## config.mk

```make
export PLATFORM = asap7
export DESIGN_NAME = pipelined_crossbar
export DESIGN_NICKNAME = d
export VERILOG_FILES = /design/src/rtl/pipelined_crossbar.sv
export SDC_FILE = /design/constraint.sdc
export NUM_CORES = 1
export LEC_CHECK = 0
export ABC_CLOCK_PERIOD_IN_PS = 380
export BUFFER_PORTS_ARGS = -buffer_cell BUFx4_ASAP7_75t_R
export CAP_MARGIN = 20
export CORE_UTILIZATION = 45
export CORNER = BC
export CTS_CLUSTER_SIZE = 25
export DETAILED_ROUTE_END_ITERATION = 12
export PLACE_DENSITY = 0.67
export SYNTH_ARGS = -nofsm -noshare
export SYNTH_HDL_FRONTEND = slang
export SYNTH_SLANG_ARGS = --single-unit
```

## constraint.sdc

```tcl
# times in ps, capacitances in fF
create_clock -name clk -period 380 [get_ports clk]
set_input_delay 0 -clock clk [delete_from_list [all_inputs] [get_ports clk]]
set_output_delay 0 -clock clk [all_outputs]
set_load 2 [all_outputs]
```

## src/rtl/pipelined_crossbar.sv

```systemverilog
// Pipelined crossbar: every output owns a small FIFO. Each output picks one
// input through sel_i/req_i. A flit moves into the crossbar only when all of
// the outputs that claim its input have room, so one flit copied to several
// outputs is delivered to all of them or to none of them.
module pipelined_crossbar #(
  parameter  int INPUT_NUM  = 5,
  parameter  int OUTPUT_NUM = 5,
  parameter  int FLIT_WIDTH = 64,
  parameter  int DEPTH      = 2,
  localparam int SEL_SIZE   = $clog2(INPUT_NUM)
) (
  input  logic                                   clk,
  input  logic                                   rst,
  input  logic [INPUT_NUM-1:0][FLIT_WIDTH-1:0]   data_i,
  input  logic [INPUT_NUM-1:0]                   valid_i,
  output logic [INPUT_NUM-1:0]                   ready_o,
  input  logic [OUTPUT_NUM-1:0][SEL_SIZE-1:0]    sel_i,
  input  logic [OUTPUT_NUM-1:0]                  req_i,
  output logic [OUTPUT_NUM-1:0][FLIT_WIDTH-1:0]  data_o,
  output logic [OUTPUT_NUM-1:0]                  valid_o,
  input  logic [OUTPUT_NUM-1:0]                  ready_i,
  output logic                                   err_o
);

  localparam int PTR_W = $clog2(DEPTH);
  localparam int CNT_W = PTR_W + 1;

  logic [PTR_W-1:0]      wr_ptr_q [OUTPUT_NUM];
  logic [PTR_W-1:0]      wr_ptr_d [OUTPUT_NUM];
  logic [PTR_W-1:0]      rd_ptr_q [OUTPUT_NUM];
  logic [PTR_W-1:0]      rd_ptr_d [OUTPUT_NUM];
  logic [CNT_W-1:0]      count_q  [OUTPUT_NUM];
  logic [CNT_W-1:0]      count_d  [OUTPUT_NUM];
  logic                  err_q, err_d;
  logic [FLIT_WIDTH-1:0] mem_q    [OUTPUT_NUM][DEPTH];

  logic [OUTPUT_NUM-1:0][INPUT_NUM-1:0] claim;
  logic [OUTPUT_NUM-1:0] full, bad_sel, enq, deq;
  logic [INPUT_NUM-1:0]  has_claim, blocked, xfer;
  logic [FLIT_WIDTH-1:0] enq_data [OUTPUT_NUM];

  // Decode which inputs each output claims, and flag selects that point past the last input.
  always_comb begin
    // NOTE: give every combinational output a value before any branch, so no latch is inferred.
    claim   = '0;
    full    = '0;
    bad_sel = '0;
    for (int j = 0; j < OUTPUT_NUM; j++) begin
      full[j]    = (count_q[j] == CNT_W'(DEPTH));
      bad_sel[j] = req_i[j] && (int'(sel_i[j]) >= INPUT_NUM);
      for (int i = 0; i < INPUT_NUM; i++) begin
        claim[j][i] = req_i[j] && (sel_i[j] == SEL_SIZE'(i));
      end
    end
  end

  // An input is ready when it has at least one claimant and no claimant buffer is full.
  always_comb begin
    has_claim = '0;
    blocked   = '0;
    ready_o   = '0;
    xfer      = '0;
    for (int i = 0; i < INPUT_NUM; i++) begin
      for (int j = 0; j < OUTPUT_NUM; j++) begin
        has_claim[i] = has_claim[i] | claim[j][i];
        blocked[i]   = blocked[i] | (claim[j][i] & full[j]);
      end
      ready_o[i] = has_claim[i] & ~blocked[i];
      xfer[i]    = valid_i[i] & ready_o[i];
    end
  end

  // Steer each accepted flit to every output that claims it (multicast), then step pointers and counts.
  always_comb begin
    err_d = err_q | (|bad_sel);
    for (int j = 0; j < OUTPUT_NUM; j++) begin
      enq[j]      = 1'b0;
      enq_data[j] = '0;
      for (int i = 0; i < INPUT_NUM; i++) begin
        if (claim[j][i]) begin
          enq[j]      = xfer[i];
          enq_data[j] = data_i[i];
        end
      end
      deq[j]      = valid_o[j] & ready_i[j];
      wr_ptr_d[j] = wr_ptr_q[j] + PTR_W'(enq[j]);
      rd_ptr_d[j] = rd_ptr_q[j] + PTR_W'(deq[j]);
      count_d[j]  = count_q[j] + CNT_W'(enq[j]) - CNT_W'(deq[j]);
    end
  end

  // Output view: the head flit while the buffer is non-empty, otherwise zero.
  always_comb begin
    for (int j = 0; j < OUTPUT_NUM; j++) begin
      valid_o[j] = (count_q[j] != '0);
      data_o[j]  = valid_o[j] ? mem_q[j][rd_ptr_q[j]] : '0;
    end
  end

  assign err_o = err_q;

  // Control state: pointers, occupancy and the sticky error flag.
  always_ff @(posedge clk or negedge rst) begin
    // NOTE: sequential state uses non-blocking assignments, so every flop samples values from before the edge.
    if (!rst) begin
      err_q <= 1'b0;
      for (int j = 0; j < OUTPUT_NUM; j++) begin
        wr_ptr_q[j] <= '0;
        rd_ptr_q[j] <= '0;
        count_q[j]  <= '0;
      end
    end else begin
      err_q <= err_d;
      for (int j = 0; j < OUTPUT_NUM; j++) begin
        wr_ptr_q[j] <= wr_ptr_d[j];
        rd_ptr_q[j] <= rd_ptr_d[j];
        count_q[j]  <= count_d[j];
      end
    end
  end

  // Flit storage: written on enqueue only.
  always_ff @(posedge clk) begin
    // NOTE: storage is not reset; a zero count hides any stale entries, and data_o is forced to zero when a buffer is empty.
    for (int j = 0; j < OUTPUT_NUM; j++) begin
      if (enq[j]) mem_q[j][wr_ptr_q[j]] <= enq_data[j];
    end
  end

endmodule
```

==> results.cfg, run 1 <==
[status]
status = finished, violations left
violations = hold timing, slew limit

[routing]
wl_m4_mm = 5.07
wl_per_cell_um = 3.48
via_count = 58100
wl_mm = 23.0
via_per_inst = 8.77
drtIter0Drc = 1955
drc = 0
wl_m3_mm = 9.41
drtAntennaViolNets = 0
dr.pass1.iters = 5
routedLengthm2_mm = 7.06

[die]
rows = 131
initial_core_util = 0.454
die_h_um = 37.7
die_area_um2 = 1420
ios = 683
die_x_um = 37.7
coreArea_um2 = 1260

[finish]
fin_util = 0.595
fill_cells = 6639
seq_area_um2 = 195
diodes = 0
syn_to_final_growth_pct = 31.0
multi_input_area_um2 = 329
nNetsFinal = 6617
drive_gt1_frac = 0.577

[pwr]
clkPwrFrac = 0.118
netSwitchingFraction = 0.340
share_seq_of_total_power = 0.349
ir_drop_v = 0.00873
p_per_area_nw_per_um2 = 23900
p_int_w = 0.0118
pwr-share-comb = 0.533
leakagePower_nw = 483
p_switching_w = 0.00610

[clocking]
cts-root-buf = BUFx8
htree_levels = 2
clkLatencyLatePin_ps = 78
cts.sinks = 661
cts_buffer_depth = 3
cts_tree = done
clkSlewWorstSetupHoldPaths_ps = 15
cts_made_buffers = 38

[timing]
rsz0062_at_grt = no
min_period_over_period = 0.990
slew-limit-headroom = -0.173
final-setup-viol-count = 0
whs_ps = -0.357
worst_slew_pin_slew_ps = 376
finalMaxSlewViolations = 38
skew_ps = 9.34
hold_viol = 1
fin_crit_ps = 376
setup_tns_ps = 0
fmaxAchievable_mhz = 2660

[global_routing]
grt_pass1_wl_mm = 31.2
grt_pass1_vias = 47700
globalRouteTotalUtil = 0.181
grt_max_degree = 89
gr-total-overflow = 0

[synth]
ys_seq_elements = 661
syn_area_per_cell_um2 = 0.129
synth_top_area_frac = 0.326
ys_seq_area_frac = 0.340
synth_area_leader_cell = DFFHQNx1
ys_warn_count = 2
netlist_area_um2 = 573
synth_cells = 4449
synth.area.top_cells = DFFHQNx1 (33%), NAND2x1 (14%), OA21x2 (10%)
ys_types = 36

[placement]
portBuffers = 682
dp_hpwl_mm = 14.8
place.gp.congestion = 0.640

[critical_path]
worstSetupEndpointType = flip-flop
setup.worst_path.start = count_q[9]
critPathKind = flip-flop to flip-flop
r2r_slack_ps = 4
r2r_end = mem_q[0][232]
r2r-start = count_q[9]
worstPathMaxFanout = 58
crit_end = mem_q[0][232]
critPathArrivalTime_ps = 442
cp.required_ps = 446
startpoint_type = flip-flop
ff2ff_path_depth = 10

[worst_hold_path]
hp-class = primary input to flip-flop

[flow_run]
cap_violations = 0
-- placed cells by master (no fill, tap or decap), types with 66 or more instances in the layout --
master / n
AO222x2: 257
AO22x1: 66
INVx1: 351
BUFx4: 682
OA21x2: 587
AO21x1: 132
AND3x1: 81
BUFx2: 1427
AO221x1: 186
NOR2x1: 73
OA211x2: 329
AOI21x1: 67
NAND2x1: 909
DFFHQNx1: 640
OA22x2: 69
-- cells in the mapped netlist --
cell type,number
AND5x1,4
INVx1,352
DFFASRHQNx1,21
AND2x2,50
OA22x2,69
OA21x2,587
AO222x2,257
AO21x1,134
AND4x2,1
AND3x1,93
AO221x1,186
BUFx6f,11
NOR2x1,74
AOI22x1,9
OR3x1,7
DFFHQNx1,640
OA31x2,1
AOI221x1,3
NAND2x2,2
NAND2x1,917
OR2x2,4
OR5x1,10
XNOR2x2,20
INVx2,1
BUFx2,367
TIEHIx1,1
AO32x1,61
BUFx3,71
AOI21x1,67
AO22x1,66
NAND3x1,6
AO31x2,6
OAI21x1,1
OR4x1,10
OA211x2,329
AND4x1,11
-- routing by layer --
metal,up-vias,track usage,part of all wire
M1,19900,-,-
M2,30000,0.391,0.31
M3,6787,0.312,0.41
M4,1261,0.132,0.22
M5,97,0.0602,0.057
M6,18,0.00954,0.0073
M7,-,0,0.000043
-- power groups by stage --
stage | Clock (W) | Sequential (W) | Combinational, W
6_report | 0.00211 | 0.00626 | 0.00956
2_1_floorplan | 0 | 0.00623 | 0.00609
5_1_grt | 0.00218 | 0.00633 | 0.00988
3_3_place_gp | 0 | 0.00634 | 0.00865
4_1_cts | 0.00210 | 0.00626 | 0.00931
3_5_place_dp | 0 | 0.00634 | 0.00868
-- per-stage QoR --
stage | hold WS [ps] | std cells | total power (W) | cell area [µm²] | setup slack, ps
final | -0.357 | 6620 | 0.0179 | 750 | 3.86
after global placement | 7.90 | 5125 | 0.0150 | 630 | 58.0
after CTS | -39.6 | 6232 | 0.0177 | 721 | 48.8
after floorplan | -16.9 | 4469 | 0.0123 | 573 | 104
after detailed placement | 8.85 | 5125 | 0.0150 | 630 | 55.3
after global routing | -0.113 | 6620 | 0.0184 | 750 | 2.85
-- cell type report --
cell class | count | share of cell area
Clock inverter | 12 | 0.00155
Timing Repair Buffer | 2205 | 0.247
Tie cell | 21 | 0.00122
Inverter | 353 | 0.0206
Tap cell | 328 | 0.0127
Multi-Input combinational cell | 2985 | 0.438
Clock buffer | 55 | 0.0194
Sequential cell | 661 | 0.259
-- state kept, by name, summed over array words and instances, names as in the netlist --
| name | count |
|---|---|
| mem_q | 640 |
| rd_ptr_q | 5 |
| count_q | 10 |
| err_o | 1 |
| wr_ptr_q | 5 |
-- kinds of logic (layout without fill, tap and decap cells) --
logic type	count (synthesis)	count (layout)	share of synthesized area
AOI/OAI and AO/OA	1776	1776	0.383
and+or+nand+nor	1189	1189	0.184
buffers and inverters	802	2625	0.0874
DFF	661	661	0.340
xor gates and xnor gates	20	20	0.00560
other	1	21	0.0000764
-- repair_timing --
| item | 4_1_cts | 5_1_grt |
|---|---|---|
| endpoints found under the hold margin | 681 | 328 |
| setup buffers | 0 | 4 |
| hold buffers | 1040 | 383 |
| resized for setup | 0 | 6 |
| endpoints found under the setup margin | 0 | 15 |
-- worst min-delay path by stage --
| stage | start | to | cells past startpoint |
|---|---|---|---|
| global placement | rst | err_o | 1 |
| detailed placement | rst | err_o | 1 |
| CTS | data_i[240] | mem_q[0][176] | 3 |
| global route | data_i[174] | mem_q[0][46] | 7 |
| floorplan | rst | count_q[0] | 0 |
| finish | data_i[102] | mem_q[0][38] | 6 |
-- worst max-delay path, stage by stage, from the launching register on --
cell,delay (ps)
DFFASRHQNx1,55
INVx1,21
AND2x2,23
AOI22x1,11
AND4x2,40
AOI221x1,22
AO21x2,28
BUFx24,23
NAND2x2,34
OA21x2,19
BUFx2,14
Note: power is estimated with default switching activity, not from simulation.
==> run 2: changes to the inputs <==
--- a/config.mk
+++ b/config.mk
@@ -12,7 +12,7 @@
 export CORNER = BC
 export CTS_CLUSTER_SIZE = 25
 export DETAILED_ROUTE_END_ITERATION = 12
-export PLACE_DENSITY = 0.67
+export PLACE_DENSITY = 0.75
 export SYNTH_ARGS = -nofsm -noshare
 export SYNTH_HDL_FRONTEND = slang
 export SYNTH_SLANG_ARGS = --single-unit
==> results.cfg, run 2 (synthesis results as in run 1) <==
[status]
status = finished, violations left
violations = slew limit

[flow_run]
cap_violations = 0

[routing]
wl_mm = 23.7
wl_per_cell_um = 3.55
via_count = 59700
drtIter0Drc = 2399
dr.pass1.iters = 6
drc = 0
drtAntennaViolNets = 0
via_per_inst = 8.94

[pwr]
leakagePower_nw = 485
ir_drop_v = 0.00721
p_per_area_nw_per_um2 = 23900

[clocking]
cts_setup_buffers = 0
clkSlewWorstSetupHoldPaths_ps = 19
htree_levels = 2
clkLatencyLatePin_ps = 80
cts_buffer_depth = 3
cts_resized = 0
cts_made_buffers = 38
cts.sinks = 661
cts-root-buf = BUFx8
cts_tree = done

[die]
rows = 131
die_h_um = 37.7
initial_core_util = 0.454
die_x_um = 37.7
coreArea_um2 = 1260
die_area_um2 = 1420
ios = 683

[worst_hold_path]
hp-class = primary input to flip-flop
min_path_cells = 5
hold_end = mem_q[0][487]
hp-start = data_i[231]

[timing]
fin_crit_ps = 367
fmaxAchievable_mhz = 2730
hold_viol = 0
min_period_over_period = 0.965
setup_tns_ps = 0
whs_ps = 2.53
slew-limit-headroom = -0.163
rsz0062_at_grt = no
skew_ps = 9.44
final-setup-viol-count = 0
finalMaxSlewViolations = 50
worst_slew_pin_slew_ps = 372

[global_routing]
globalRouteTotalUtil = 0.182
gr-total-overflow = 0
grt_pass1_vias = 48200
grt_pass1_wl_mm = 31.3
grt_max_degree = 79

[finish]
layout_common_cells = BUFx2 (1468), NAND2x1 (915), BUFx4 (682)
nNetsFinal = 6674
fin_util = 0.598
layout_commonest_cell = BUFx2
syn_to_final_growth_pct = 31.8
diodes = 0
largest_register_ffs = 640
drive_gt1_frac = 0.580
fin_cells = 6680

[critical_path]
ff2ff_path_depth = 9
startpoint_type = flip-flop
worstSetupEndpointType = flip-flop
r2r_slack_ps = 13
critPathArrivalTime_ps = 436
worstPathMaxFanout = 59
r2r-start = count_q[3]
critPathKind = flip-flop to flip-flop
cp.required_ps = 449
r2r_end = mem_q[0][573]

[placement]
place.gp.congestion = 0.638
portBuffers = 682
dp_hpwl_mm = 15.2
dp.cells = 5142
run 2: cell types whose count changed in the layout (fill, tap and decap cells not counted), sizes merged:
cell	before	now
BUF	2260	2314
CKINVDC	0	3
INV	365	368
run 2: cell type report:
cell class,count,area [µm²]
clock buffer,52,14.1
clock inverter,18,2.42
fill,6027,506
inverter,353,15.5
multi-input combinational,2985,328
sequential,661,195
tap,328,9.56
tie,21,0.919
timing repair buffer,2262,189
run 2: how the worst max path moves through the flow:
stage	startpoint	to
2_1_floorplan	count_q[8]	mem_q[0][118]
3_3_place_gp	count_q[8]	mem_q[0][22]
3_5_place_dp	count_q[8]	mem_q[0][59]
4_1_cts	count_q[8]	count_q[9]
5_1_grt	count_q[8]	count_q[9]
6_report	count_q[3]	mem_q[0][573]
run 2: worst max-delay path, stage by stage (launching register included):
cell and delay (ps):
DFFASRHQNx1 64, NOR2x1 12, AND5x1 33, AOI221x1 18
AND3x1 29, AOI22x1 29, AO31x2 32, BUFx6f 22
OA21x2 37, BUFx2 14
run 2: metal layers:
layer  GRT usage  up-vias  wire length (µm)
M1             -    20000                 -
M5        0.0693      129              1820
M7      0.000736        -                11
M2         0.394    30100              6920
M3         0.312     7620              9530
M6       0.00393       18               131
M4         0.127     1824              5270
run 2: report_power, final:
part / total [W] / switching [W] / internal (W)
Clock: 0.00214 / 0.00106 / 0.00109
Sequential: 0.00629 / 0.00112 / 0.00517
Combinational: 0.00963 / 0.00407 / 0.00557
run 2: what timing repair did:
item,CTS,global route
endpoints found under the setup margin,0,0
hold buffers,1043,423
endpoints found under the hold margin,681,351
run 2: stage by stage:
step / setup slack, ps / instance area, µm² / power [W]
floorplan: 104 / 573 / 0.0123
global placement: 55.5 / 630 / 0.0150
detailed placement: 56.8 / 630 / 0.0151
CTS: 38.3 / 723 / 0.0177
global route: 26.0 / 754 / 0.0185
finish: 13.2 / 754 / 0.0181
==> run 3: changes to the inputs <==
--- a/config.mk
+++ b/config.mk
@@ -8,11 +8,11 @@
 export ABC_CLOCK_PERIOD_IN_PS = 380
 export BUFFER_PORTS_ARGS = -buffer_cell BUFx4_ASAP7_75t_R
 export CAP_MARGIN = 20
-export CORE_UTILIZATION = 45
+export CORE_UTILIZATION = 58
 export CORNER = BC
 export CTS_CLUSTER_SIZE = 25
 export DETAILED_ROUTE_END_ITERATION = 12
-export PLACE_DENSITY = 0.75
+export PLACE_DENSITY = 0.9
 export SYNTH_ARGS = -nofsm -noshare
 export SYNTH_HDL_FRONTEND = slang
 export SYNTH_SLANG_ARGS = --single-unit
==> results.cfg, run 3 (synthesis results as in run 1) <==
[placement]
dp.cells = 5084
placed_area_um2 = 627
place.gp.congestion = 0.650
dp_hpwl_mm = 13.7
portBuffers = 682

[clocking]
cts.sinks = 661
cts_resized = 0
clkSlewWorstSetupHoldPaths_ps = 18
cts_buffer_depth = 3
hold_buffers = 1032
htree_levels = 2
cts_made_buffers = 35
cts_setup_buffers = 0
cts_tree = done
cts-root-buf = BUFx8
clkLatencyLatePin_ps = 76

[routing]
via_count = 61300
dr.pass1.iters = 5
wl_per_cell_um = 3.72
drtIter0Drc = 3246
via_per_inst = 9.55
wl_mm = 23.9
drtAntennaViolNets = 0
drc = 0

[global_routing]
gr-total-overflow = 0
grt_pass1_vias = 50400
grtUsagem2 = 0.451
grt_max_degree = 87
m3_usage = 0.397
grt_pass1_wl_mm = 31.1
globalRoutem4Util = 0.163
globalRouteTotalUtil = 0.227
grt_busiest_layer = M2

[critical_path]
critPathArrivalTime_ps = 419
cp.required_ps = 442
startpoint_type = flip-flop
r2r-start = count_q[2]
critPathKind = flip-flop to flip-flop
setup.worst_path.start = count_q[2]
worstPathMaxFanout = 52
worstSetupEndpointType = flip-flop

[die]
initial_core_util = 0.583
die_area_um2 = 1120
rows = 116
coreArea_um2 = 983
die_x_um = 33.4
ios = 683
die_h_um = 33.4

[timing]
whs_ps = -0.544
worst_slew_pin_slew_ps = 293
finalMaxSlewViolations = 0
fin_crit_ps = 356
rsz0062_at_grt = no
skew_ps = 9.07
min_period_over_period = 0.938
final-setup-viol-count = 0
hold_viol = 1
slew-limit-headroom = 0.0841
setup_tns_ps = 0
fmaxAchievable_mhz = 2810

[status]
status = finished, violations left
violations = hold timing

[worst_hold_path]
hp-start = data_i[18]
hp-class = primary input to flip-flop

[finish]
layout_commonest_cell = BUFx2
multi_input_area_um2 = 328
fin_cells = 6423
syn_to_final_growth_pct = 28.5
diodes = 0
largest_register_ffs = 640
nNetsFinal = 6460
drive_gt1_frac = 0.564
fill_cells = 3809
design_area_um2 = 736
layout_common_cells = BUFx2 (1279), NAND2x1 (916), BUFx4 (683)
seq_area_um2 = 195

[pwr]
ir_drop_v = 0.0107
leakagePower_nw = 472
design_power_total_w = 0.0180
p_per_area_nw_per_um2 = 24500

[flow_run]
cap_violations = 0
[run 3: layer usage]
metal | share of wire | routed length (µm) | up-vias
M1 | - | - | 19600
M2 | 0.23 | 5420 | 29300
M3 | 0.40 | 9600 | 9142
M4 | 0.25 | 5990 | 2781
M5 | 0.10 | 2380 | 404
M6 | 0.017 | 412 | 92
M7 | 0.0042 | 101 | -
[run 3: per-stage QoR]
step	utilization	worst slack, ps	hold WS, ps
4_1_cts	0.731	49.0	-34.8
6_report	0.749	23.6	-0.544
3_3_place_gp	0.638	65.9	5.64
2_1_floorplan	-	104	-16.9
5_1_grt	0.749	22.7	-1.32
3_5_place_dp	0.638	62.0	5.64
[run 3: power breakdown]
part	internal (W)	total [W]	switching, W
clock network	0.00106	0.00207	0.00100
registers	0.00517	0.00634	0.00117
logic	0.00549	0.00961	0.00412
total	0.0117	0.0180	0.00630
[run 3: final cells by class]
cell class	count	share of cell area
sequential	661	0.264
timing repair buffer	2051	0.235
clock inverter	10	0.00149
multi-input combinational	2985	0.446
tap	291	0.0115
tie	21	0.00125
inverter	353	0.0210
clock buffer	51	0.0192
[run 3: final timing paths]
path / end / slack (ps) / cells after the start
max in group asynchronous: rd_ptr_q[4] / 317 / 8
setup / recovery: mem_q[0][213] / 24 / 10
hold reg to reg: mem_q[0][78] / 38 / 1
min in group asynchronous: rd_ptr_q[3] / 14 / 7
setup reg to reg: mem_q[0][213] / 24 / 10
hold / removal: mem_q[0][274] / -0.5 / 5
[run 3: worst max-delay path: stages (launching register included)]
cell	delay (ps)
DFFASRHQNx1	63
NAND2x2	21
OR5x1	20
OA211x2	21
AND4x2	34
AOI22x1	15
AO21x2	47
BUFx24	33
NAND2x1	22
OA21x2	18
BUFx2	13
